===== src/rtl/fsm_rr_arbiter.sv =====
// fsm_rr_arbiter: four-way round-robin grant FSM with registered one-hot grants and a one-cycle handover gap.
// Optional hold-timeout preemption is built when FSM_RR_TIMEOUT_EN is defined.
module fsm_rr_arbiter #(
  parameter int MAX_HOLD = 8,
  parameter int CNT_W = 4
) (
  input  logic       clock,
  input  logic       reset,
  input  logic       req_0,
  input  logic       req_1,
  input  logic       req_2,
  input  logic       req_3,
  output logic       gnt_0,
  output logic       gnt_1,
  output logic       gnt_2,
  output logic       gnt_3,
  output logic [1:0] gnt_id,
  output logic       busy,
  output logic       preempt
);
  typedef enum logic [1:0] {IDLE = 2'b00, GRANT = 2'b01, RELEASE = 2'b10} state_t;
  state_t state, state_nx;
  logic [3:0] req, gnt, gnt_nx;
  logic [1:0] ptr, ptr_nx, id_nx, win;
  logic found, busy_nx, timeout;
  if (MAX_HOLD < 2 || MAX_HOLD > (1 << CNT_W)) begin : g_bad_max_hold
    $error("fsm_rr_arbiter: MAX_HOLD must be in 2..2**CNT_W");
  end
  assign req = {req_3, req_2, req_1, req_0};
  assign {gnt_3, gnt_2, gnt_1, gnt_0} = gnt;
  // rotate the search so the last winner is checked last
  always_comb begin
    win = ptr;
    found = 1'b0;
    for (int i = 1; i <= 4; i++) begin
      if (!found && req[ptr + 2'(i)]) begin
        win = ptr + 2'(i);
        found = 1'b1;
      end
    end
  end
`ifdef FSM_RR_TIMEOUT_EN
  localparam logic [CNT_W-1:0] CNT_MAX = CNT_W'(MAX_HOLD - 1);
  logic [CNT_W-1:0] cnt;
  assign timeout = cnt == CNT_MAX && |(req & ~(4'b0001 << gnt_id));
  always_ff @(posedge clock or posedge reset) begin
    if (reset) begin
      cnt <= '0;
      preempt <= 1'b0;
    end else begin
      cnt <= (state == GRANT && state_nx == GRANT) ? (cnt == CNT_MAX ? cnt : cnt + 1'b1) : '0;
      preempt <= state == GRANT && req[gnt_id] && timeout;
    end
  end
`else
  assign timeout = 1'b0;
  assign preempt = 1'b0;
`endif
  always_comb begin
    state_nx = IDLE;
    gnt_nx = '0;
    id_nx = gnt_id;
    ptr_nx = ptr;
    busy_nx = 1'b0;
    case (state)
      IDLE, RELEASE: if (found) begin
        state_nx = GRANT;
        gnt_nx = 4'b0001 << win;
        id_nx = win;
        ptr_nx = win;
        busy_nx = 1'b1;
      end
      GRANT: if (!req[gnt_id] || timeout) state_nx = RELEASE;
      else begin
        state_nx = GRANT;
        gnt_nx = gnt;
        busy_nx = 1'b1;
      end
      default: state_nx = IDLE;
    endcase
  end
  always_ff @(posedge clock or posedge reset) begin
    if (reset) begin
      state <= IDLE;
      gnt <= '0;
      gnt_id <= '0;
      ptr <= 2'd3;
      busy <= 1'b0;
    end else begin
      state <= state_nx;
      gnt <= gnt_nx;
      gnt_id <= id_nx;
      ptr <= ptr_nx;
      busy <= busy_nx;
    end
  end
endmodule


===== config.mk =====
export PLATFORM = ihp-sg13g2
export DESIGN_NAME = fsm_rr_arbiter
export DESIGN_NICKNAME = d
export VERILOG_FILES = /design/src/rtl/fsm_rr_arbiter.sv
export SDC_FILE = /design/constraint.sdc
export NUM_CORES = 1
export LEC_CHECK = 0
export BUFFER_PORTS_ARGS = -buffer_cell sg13g2_buf_2
export CORE_AREA = 18 18 81 84
export DETAILED_ROUTE_END_ITERATION = 12
export DIE_AREA = 0 0 99 102
export GPL_ROUTABILITY_DRIVEN = 0
export SYNTH_ARGS = -nofsm -noshare
export SYNTH_HDL_FRONTEND = slang
export SYNTH_SLANG_ARGS = --single-unit

===== constraint.sdc =====
create_clock -name clock -period 1 [get_ports clock]
set_input_delay 0.2 -clock clock [delete_from_list [all_inputs] [get_ports clock]]
set_output_delay 0.2 -clock clock [all_outputs]
set_load 0.005 [all_outputs]

==> results of run 1 <==
## stage by stage
stage	cell area, um2	hold slack [ns]	power, uW	worst slack [ns]	cells
2_1_floorplan	898	0.270	1170	0.221	50
3_3_place_gp	1010	0.276	1350	0.0759	62
3_5_place_dp	1010	0.277	1350	0.0627	62
4_1_cts	1040	0.279	1490	0.137	65
5_1_grt	1040	0.287	1570	0.0345	65
6_report	1040	0.282	1470	0.151	65
## logic make-up after synthesis
logic type	after synthesis	share of synthesized area [%]
flip-flops	10	54.5
AO/OA/AOI/OAI	10	10.1
other	1	0.808
buffers and inverters	3	2.02
multiplexers	2	6.26
AND/OR/NAND/NOR	24	26.3
## state kept, by name, indices dropped and copies added (netlist names)
signal  flops
ptr         2
gnt         4
state       2
gnt_id      2
## worst max path at each step
stage	start	end	slack (ns)
after floorplan	req_2	gnt[1]	0.22
after global placement	req_2	gnt[1]	0.08
after detailed placement	req_2	gnt[0]	0.06
after CTS	ptr[0]	gnt[0]	0.14
after global routing	ptr[0]	gnt[0]	0.03
final	gnt_id[1]	state[0]	0.15
## where the power goes
| group | internal, uW | switching [uW] |
|---|---|---|
| clock network | 59.6 | 77.4 |
| registers | 797 | 82.1 |
| logic | 243 | 214 |
## worst max-delay path: cells and delay by family (launching register included)
kind,cells,cell delay (ns)
DFF,1,0.24
and+or+nand+nor,2,0.23
muxes,1,0.27
## synth_stat cells
| master | number | share of area [%] |
|---|---|---|
| nand2b_1 | 2 | 2.0 |
| nor3_2 | 1 | 1.8 |
| mux2_1 | 1 | 2.0 |
| or3_1 | 1 | 1.4 |
| or2_1 | 4 | 4.0 |
| nand2_1 | 6 | 4.8 |
| inv_1 | 2 | 1.2 |
| and3_1 | 1 | 1.4 |
| mux4_1 | 1 | 4.2 |
| or4_1 | 1 | 1.6 |
| nor4_2 | 1 | 2.4 |
| o21ai_1 | 6 | 6.1 |
| nor3_1 | 1 | 1.0 |
| dfrbpq_1 | 10 | 55 |
| tielo | 1 | 0.81 |
| nor2b_1 | 2 | 2.0 |
| and2_1 | 2 | 2.0 |
| a21oi_1 | 4 | 4.0 |
| nor2_1 | 2 | 1.6 |
| buf_1 | 1 | 0.81 |
## placed cells by master (no fill, tap or decap)
| cell type | Yosys | layout |
|---|---|---|
| and2_1 | 2 | 2 |
| nor3_2 | 1 | 1 |
| and3_1 | 1 | 1 |
| a21oi_1 | 4 | 4 |
| mux4_1 | 1 | 1 |
| o21ai_1 | 6 | 6 |
| nor2b_1 | 2 | 2 |
| mux2_1 | 1 | 1 |
| tielo | 1 | 1 |
| or3_1 | 1 | 1 |
| nor3_1 | 1 | 1 |
| nor4_2 | 1 | 1 |
| nor2_1 | 2 | 2 |
| dfrbpq_1 | 10 | 10 |
| inv_1 | 2 | 2 |
| nand2_1 | 6 | 6 |
| buf_2 | 0 | 16 |
| or4_1 | 1 | 1 |
| or2_1 | 4 | 4 |
| nand2b_1 | 2 | 2 |
## final cells by class
cell class | count | area, um2 | area share (%)
repair buffers | 13 | 118 | 11.4
flip-flops and latches | 10 | 490 | 47.3
multi-input cells | 36 | 383 | 37.0
clock buffers | 3 | 27.2 | 2.63
inverters | 2 | 10.9 | 1.05
tie cells | 1 | 7.26 | 0.701
## per-layer routing
| metal | global-route usage (%) | vias up |
|---|---|---|
| Metal1 | - | 211 |
| Metal2 | 6.06 | 168 |
| Metal3 | 3.79 | 0 |
| Metal4 | 0 | 0 |
| Metal5 | 0 | - |
==> flow_summary_export.csv, run 1 <==
group,metric,value,unit
sta,max_slew.worst_pin.slew,0.237,ns
routing,route.final.wire_length,1.58,mm
worst_setup_path,worstPathRequired,1.05,ns
routing,wl_per_cell,24.3,um
die,num_tap_cells,0,
grt,grt_overflow,0,
worst_setup_path,end_kind,"flop",
worst_setup_path,arrival,0.90,ns
yosys,yosysWarnings,1,
die,core_area,4010,um2
placed_design,post-dp-hpwl,1.32,mm
clocking,clk_pin_slew,0.05,ns
yosys,syn_area,898,um2
yosys,postSynthAreaPerCell,18.0,um2
routing,first_pass_iters,3,
layout,fillers,290,
routing,antenna_left,0,
die,die_x,99,um
worst_hold_path,holdCritPathClass,"input pin to asynchronous set/reset pin",
die,ios,14,
power_and_ir_drop,p_per_area,1420,nW/um2
routing,wl_metal3,693,um
yosys,yosysSeqAreaShare,54.5,%
die,rows,17,
routing,drc,0,
die,dieArea,10100,um2
worst_setup_path,cp_slowest_stage_delay,0.27,ns
run_status,status,"finished clean",
yosys,synth-seq-cells,10,
routing,wl_metal2,887,um
clocking,cts_tree,"built",
placed_design,io_buffers,12,
power_and_ir_drop,cellLeakagePower,0.187,uW
grt,grt_antenna_before_repair,0,
die,start_util,22.4,%
clocking,ctsResizeCount,0,
routing,metal4RoutedLength,0,um
worst_setup_path,crit_path_start_kind,"flop",
sta,fin_crit_sh,84.9,%
worst_setup_path,cpMaxStageDelayCell,"mux4_1",
sta,fmax,1180,MHz
layout,nets,73,
worst_setup_path,cp_max_fo,5,
sta,slew_headroom,90.5,%
clocking,max-clock-path-buffers,2,
routing,top_layer,"Metal3",
sta,clock_skew,0.000519,ns
worst_setup_path,path_class,"flop to flop",
routing,vias,379,
clocking,cts_made_buffers,3,
sta,fin_tns_setup,0,ns
clocking,clk_latency,0.16,ns
die,die_y,102,um
power_and_ir_drop,vdd_drop_max,2810,uV
clocking,htree_levels,1,
worst_setup_path,rrSetupSlack,0.15,ns
grt,grt_usage,2.41,%
yosys,syn_nets,56,
clocking,postCtsSetupRepairBufs,0,
sta,hold_viol,0,
sta,rsz0062_at_grt,"no",
routing,viasPerCell,5.83,
grt,grt_first_pass_wirelength,2.62,mm
sta,fanout_violations,0,
yosys,synthCells,50,
worst_setup_path,path_cells,"mux4_1 > and2_1 > or2_1",
clocking,clock-sinks,10,
layout,final_core_util,25.8,%
job,max_cap_violations,0,
sta,finalCriticalPeriod,0.849,ns
worst_setup_path,reg2reg_to,"state[0]",
grt,grt_pass1_vias,413,
worst_setup_path,reg2reg_depth,3,
layout,layout-drive-gt1-share,27.7,%
layout,syn_to_final_growth,15.4,%
worst_setup_path,worst_r2r_startpoint,"gnt_id[1]",
routing,dr.first_iter.drc_count,13,
sta,setup_violations,0,
grt,grt_max_degree,9,
yosys,yosysUniqueCellTypes,20,
clocking,cts_hold_buffers,0,
layout,antennaDiodeCount,0,
sta,report.final.slew_viol_count,0,
clocking,cts_root_buf,"buf_2",
(Power assumes the default switching activity.)
==> run 2, diff against run 1 <==
--- a/config.mk
+++ b/config.mk
@@ -5,6 +5,7 @@
 export SDC_FILE = /design/constraint.sdc
 export NUM_CORES = 1
 export LEC_CHECK = 0
+export ABC_AREA = 1
 export BUFFER_PORTS_ARGS = -buffer_cell sg13g2_buf_2
 export CORE_AREA = 18 18 81 84
 export DETAILED_ROUTE_END_ITERATION = 12
==> constraint.sdc (replaced) <==
create_clock -name clock -period 0.8 [get_ports clock]
set_input_delay 0.16 -clock clock [delete_from_list [all_inputs] [get_ports clock]]
set_output_delay 0.16 -clock clock [all_outputs]
set_load 0.005 [all_outputs]
==> run 2 against run 1 <==
  * The flow now finishes with violations (setup timing)
  * Cell count increased by 130%
  * Highest routed layer is now Metal4
  * Non-clock buffer count increased by 34
  * Routed wire length rose by 56%
  * Critical endpoint is now gnt[2]
==> flow_summary_export.csv, run 2 <==
group,metric,value,unit
run_status,status,"finished, violations left",
run_status,violations,"setup timing",
yosys,synth_compound_area_share,10.5,%
layout,layout-drive-gt1-share,26.5,%
sta,slew_headroom,93.4,%
worst_setup_path,cp_slowest_stage_delay,0.21,ns
yosys,synthCells,98,
routing,wl_per_cell,16.8,um
clocking,cts_hold_buffers,0,
yosys,synth_top_area_cell,"dfrbpq_1",
sta,finalCriticalPeriod,1.19,ns
layout,instances_no_fill,147,
clocking,cts_made_buffers,3,
worst_hold_path,holdCritPathClass,"flop to flop",
die,die_y,102,um
yosys,yosys.area_share.xor_xnor,1.22,%
worst_setup_path,end_kind,"flop",
yosys,muxShareOfSynthArea,0,%
yosys,synth_comb_area_leader,"simple AND/OR/NAND/NOR gates",
grt,grt_pass1_vias,695,
clocking,htree_levels,1,
routing,viasPerCell,4.97,
layout,nets,154,
die,num_tap_cells,0,
clocking,cts_root_buf,"buf_2",
clocking,max-clock-path-buffers,2,
sta,fanout_violations,0,
yosys,yosys.area.top_type_share,41.2,%
grt,grt_max_degree,8,
die,ios,14,
grt,grt_first_pass_wirelength,4.03,mm
layout,syn_to_final_growth,36.0,%
grt,grt_usage,3.70,%
placed_design,io_buffers,12,
yosys,yosysWarnings,1,
sta,report.final.slew_viol_count,0,
yosys,synth-seq-cells,10,
job,max_cap_violations,0,
layout,fillers,274,
routing,antenna_left,0,
die,start_util,29.7,%
yosys,yosysMostFrequentCell,"nand2_1",
layout,regArea,492,um2
layout,largest_register_ffs,4,
routing,vias,731,
placed_design,placed_cell_area,1490,um2
worst_setup_path,worstPathRequired,0.85,ns
routing,drc,0,
layout,layout_common_cells,"35 x nand2_1, 30 x buf_1, 20 x buf_2, 11 x inv_1, 9 x dfrbpq_1",
sta,clock_skew,0.00234,ns
sta,fin_crit_sh,148,%
yosys,yosysSeqAreaShare,41.2,%
die,core_area,4010,um2
die,die_x,99,um
sta,rsz0062_at_grt,"yes",
routing,first_pass_iters,4,
clocking,cts_tree,"built",
sta,max_slew.worst_pin.slew,0.166,ns
grt,grt_antenna_before_repair,0,
worst_setup_path,path_cells,"buf_2 > o21ai_1 > buf_2 > nor2_2 > buf_1 > o21ai_1 > nand2_1 > nand2_1 > nor2_2 > nand2_1 > nand2_1",
worst_setup_path,crit_path_start_kind,"flop",
die,dieArea,10100,um2
sta,hold_viol,0,
yosys,postSynthAreaPerCell,12.1,um2
layout,multi_input_area,615,um2
layout,post-route-cell-area,1620,um2
die,rows,17,
worst_setup_path,cpMaxStageDelayCell,"dfrbpq_2",
yosys,syn_nets,104,
clocking,clk_latency,0.16,ns
worst_setup_path,path_buf_inv,3,
routing,route.final.wire_length,2.46,mm
worst_setup_path,crit_path_frequent_cell,"nand2_1",
layout,antennaDiodeCount,0,
sta,fin_tns_setup,-3.23,ns
grt,grt_overflow,0,
worst_setup_path,critPathTopFamily,"simple AND/OR/NAND/NOR gates",
layout,regMostFlops,"gnt",
yosys,yosys.area_share.simple,37.2,%
sta,setup_violations,9,
sta,fmax,843,MHz
placed_design,placed_cells,135,
yosys,syn_area,1190,um2
worst_setup_path,path_class,"flop to flop",
clocking,clock-sinks,10,
yosys,synthTopCellsByArea,"dfrbpq_1 41%, nand2_1 24%, inv_1 5.5%",
sta,worst_slack,-0.386,ns
routing,dr.first_iter.drc_count,61,
yosys,synth_ff_type,"dfrbpq_1",
placed_design,post-dp-hpwl,1.99,mm
worst_setup_path,cp_max_fo,6,
yosys,synthTopCellsByCount,"39 x nand2_1, 12 x inv_1, 10 x dfrbpq_1",
yosys,yosysUniqueCellTypes,19,
clocking,clk_pin_slew,0.06,ns
worst_setup_path,arrival,1.24,ns
layout,layout_commonest_cell,"nand2_1",
## run 2: cell count changes after synthesis, moves of 2 or more
cell | before | now
nor2_1 | 2 | 8
inv_2 | 0 | 2
nor2_2 | 0 | 2
nand2_2 | 0 | 3
nand2b_1 | 2 | 0
or2_1 | 4 | 0
inv_1 | 2 | 12
a21oi_1 | 4 | 6
nand2_1 | 6 | 39
and2_1 | 2 | 0
## run 2: what timing repair did
item | CTS | global route
setup buffers | 3 | 5
resized for setup | 6 | 4
pin swaps | 5 | 4
endpoints found under the setup margin | 9 | 9
gates cloned | 0 | 0
## run 2: routing by layer
| metal | global-route usage, % | wire (um) | share of wire [%] | up-vias |
|---|---|---|---|---|
| Metal5 | 0 | 0 | 0 | - |
| Metal4 | 0 | 100 | 4.1 | 0 |
| Metal3 | 4.68 | 868 | 35 | 21 |
| Metal2 | 10.8 | 1490 | 61 | 307 |
| Metal1 | - | - | - | 403 |
## run 2: metrics by stage
step	util [%]	setup slack, ns	hold slack [ns]
6_report	40.4	-0.386	0.303
4_1_cts	39.0	-0.345	0.308
3_3_place_gp	37.1	-0.334	0.286
2_1_floorplan	-	-0.188	0.279
5_1_grt	40.4	-0.494	0.322
3_5_place_dp	37.1	-0.399	0.286
## run 2: layout make-up
class / count / area share [%]
multi-input cells: 71 / 38.0
flip-flops and latches: 10 / 30.4
repair buffers: 47 / 24.0
inverters: 14 / 5.04
clock buffers: 4 / 2.13
tie cells: 1 / 0.448
## run 2: worst paths after layout
check | start | endpoint | slack, ns | cells past startpoint
worst max-delay path | ptr[0] | gnt[2] | -0.39 | 11
worst min-delay path | gnt[3] | gnt[3] | 0.30 | 2
worst max register to register | ptr[0] | gnt[2] | -0.39 | 11
worst min register to register | gnt[3] | gnt[3] | 0.30 | 2
max in group asynchronous | reset | gnt[3] | 0.36 | 3
min in group asynchronous | reset | gnt_id[0] | 0.32 | 2
## run 2: worst reg2reg max path, stage by stage, from the launching register on
cell and delay, ns:
dfrbpq_2 0.21, buf_2 0.08, o21ai_1 0.15, buf_2 0.12
nor2_2 0.04, buf_1 0.07, o21ai_1 0.14, nand2_1 0.08
nand2_1 0.05, nor2_2 0.05, nand2_1 0.04, nand2_1 0.05
## run 2: cell families after synthesis
family,count (synthesis)
xor gates and xnor gates,1
DFF,10
other,1
AOI/OAI and AO/OA,13
buffers and inverters,16
and+or+nand+nor,57
Power of run 2 is left out: the tool's default activity adds up to more than one toggle a clock period on the data nets, which glitch-free logic cannot reach.
==> run 3, diff against run 2 <==
--- a/config.mk
+++ b/config.mk
@@ -11,6 +11,8 @@
 export DETAILED_ROUTE_END_ITERATION = 12
 export DIE_AREA = 0 0 99 102
 export GPL_ROUTABILITY_DRIVEN = 0
+export PLACE_DENSITY = 0.46
+export SKIP_LAST_GASP = 1
 export SYNTH_ARGS = -nofsm -noshare
 export SYNTH_HDL_FRONTEND = slang
 export SYNTH_SLANG_ARGS = --single-unit
==> run 3 against run 2 <==
  * Via count decreased by 7.9%
  * Final area decreased by 2.0%
  * Sequential share of layout area increased by 0.74 points
  * Maximum frequency increased by 3.2%
  * Highest routed layer unchanged
  * Register-to-register slack improved by 0.04 ns
  * Global-route usage decreased by 0.10 points
  * Sequential cell count unchanged
  * The run still ends with setup timing unresolved
  * Non-clock buffer count decreased by 2
  * Critical endpoint is now gnt[3]
  * Critical path type unchanged
  * Critical path depth decreased by 1
==> flow_summary_export.csv, run 3 (synthesis results as in run 2) <==
group,metric,value,unit
placed_design,placed_cells,137,
grt,grt_antenna_before_repair,0,
die,rows,17,
die,dieArea,10100,um2
layout,largest_register_ffs,4,
clocking,cts_made_buffers,3,
grt,grt_pass1_vias,705,
layout,layout_common_cells,"35 x nand2_1, 31 x buf_1, 18 x buf_2, 11 x inv_1, 8 x dfrbpq_1",
layout,post-route-cell-area,1590,um2
power_and_ir_drop,p_per_area,1810,nW/um2
worst_setup_path,crit_path_start_kind,"flop",
worst_setup_path,arrival,1.20,ns
sta,fmax,870,MHz
routing,route.final.wire_length,2.37,mm
sta,slew_headroom,93.2,%
routing,dr.first_iter.drc_count,39,
clocking,clk_pin_slew,0.06,ns
clocking,htree_levels,1,
placed_design,placed_cell_area,1480,um2
layout,final_core_util,39.5,%
layout,antennaDiodeCount,0,
sta,hold_viol,0,
grt,grt_overflow,0,
routing,antenna_left,0,
clocking,max-clock-path-buffers,2,
power_and_ir_drop,cellLeakagePower,0.155,uW
die,die_y,102,um
clocking,clock-sinks,10,
worst_setup_path,cp_slowest_stage_delay,0.22,ns
sta,finalCriticalPeriod,1.15,ns
run_status,violations,"setup timing",
clocking,cts_hold_buffers,0,
layout,syn_to_final_growth,33.2,%
layout,regMostFlops,"gnt",
layout,fillers,278,
grt,grt_usage,3.60,%
grt,grt_first_pass_wirelength,3.93,mm
job,max_cap_violations,0,
power_and_ir_drop,p_total,2880,uW
routing,first_pass_iters,4,
routing,wl_per_cell,16.4,um
clocking,cts_root_buf,"buf_2",
placed_design,io_buffers,12,
sta,setup_violations,9,
worst_hold_path,min_from,"gnt[1]",
die,num_tap_cells,0,
worst_setup_path,end_kind,"flop",
worst_setup_path,worstPathRequired,0.85,ns
sta,worst_slack,-0.350,ns
worst_setup_path,cp_max_fo,8,
worst_setup_path,path_class,"flop to flop",
routing,viasPerCell,4.64,
sta,max_slew.worst_pin.slew,0.169,ns
die,ios,14,
sta,report.final.slew_viol_count,0,
routing,drc,0,
worst_hold_path,holdCritPathClass,"flop to flop",
sta,fin_crit_sh,144,%
layout,layout_commonest_cell,"nand2_1",
die,core_area,4010,um2
die,start_util,29.7,%
worst_setup_path,cpMaxStageDelayCell,"dfrbpq_2",
worst_setup_path,crit_start,"ptr[0]",
placed_design,post-dp-hpwl,1.98,mm
sta,fanout_violations,0,
run_status,status,"finished, violations left",
layout,nets,152,
power_and_ir_drop,vdd_drop_max,14500,uV
routing,vias,673,
clocking,cts_tree,"built",
clocking,clk_latency,0.16,ns
grt,grt_max_degree,9,
layout,instances_no_fill,145,
die,die_x,99,um
sta,clock_skew,0.00426,ns
worst_setup_path,worst_r2r_startpoint,"ptr[0]",
worst_setup_path,path_cells,"buf_2 > o21ai_1 > nand2_1 > nand2_2 > a21oi_2 > nand2_2 > nand2_2 > nor2_2 > nand2_1 > nand2_1",
sta,rsz0062_at_grt,"yes",
layout,layout-drive-gt1-share,25.5,%
run 3: worst max-delay path: cells and delay by family, from the launching register on:
kind / cells / cell delay, ns
DFF: 1 / 0.22
buffers and inverters: 1 / 0.09
and+or+nand+nor: 7 / 0.52
AOI/OAI and AO/OA: 2 / 0.20
run 3: path summary, 6_finish.rpt:
check	slack, ns	cells after the start	endpoint
max	-0.35	10	gnt[3]
min	0.30	2	gnt[1]
max reg2reg	-0.35	10	gnt[3]
min reg2reg	0.30	2	gnt[1]
max in group asynchronous	0.41	3	state[1]
min in group asynchronous	0.35	3	gnt[3]
run 3: timing repair:
| action | CTS | global route |
|---|---|---|
| setup buffers | 2 | 2 |
| gates resized for setup | 3 | 9 |
| pin swaps | 1 | 3 |
| setup endpoints to repair | 9 | 9 |
run 3: cell type report:
class / count / area, um2 / area share [%]
clock buffers: 4 / 34.5 / 2.17
inverters: 14 / 81.6 / 5.15
multi-input cells: 71 / 615 / 38.8
flip-flops and latches: 10 / 494 / 31.1
tie cells: 1 / 7.26 / 0.458
repair buffers: 45 / 354 / 22.3
run 3: per-stage QoR:
step                TNS [ns]  worst slack (ns)  hold slack, ns
detailed placement     -2.74            -0.329           0.283
floorplan              -1.49            -0.188           0.279
global placement       -2.54            -0.303           0.286
global route           -3.73            -0.459           0.325
CTS                    -2.67            -0.328           0.308
finish                 -2.86            -0.350           0.303
run 3: report_power, final:
| group | switching (uW) | internal, uW | total [uW] |
|---|---|---|---|
| Clock | 107 | 88.6 | 196 |
| Sequential | 95.3 | 990 | 1090 |
| Combinational | 920 | 675 | 1590 |
| Total | 1120 | 1750 | 2880 |
run 3: per-layer routing:
layer   vias up  wire, um  global-route usage [%]  share of wire [%]
Metal1      399         -                       -                  -
Metal2      268      1460                    10.1                 62
Metal3        6       883                    4.87                 37
Metal4        0        26                       0                1.1
Metal5        -         0                       0                  0
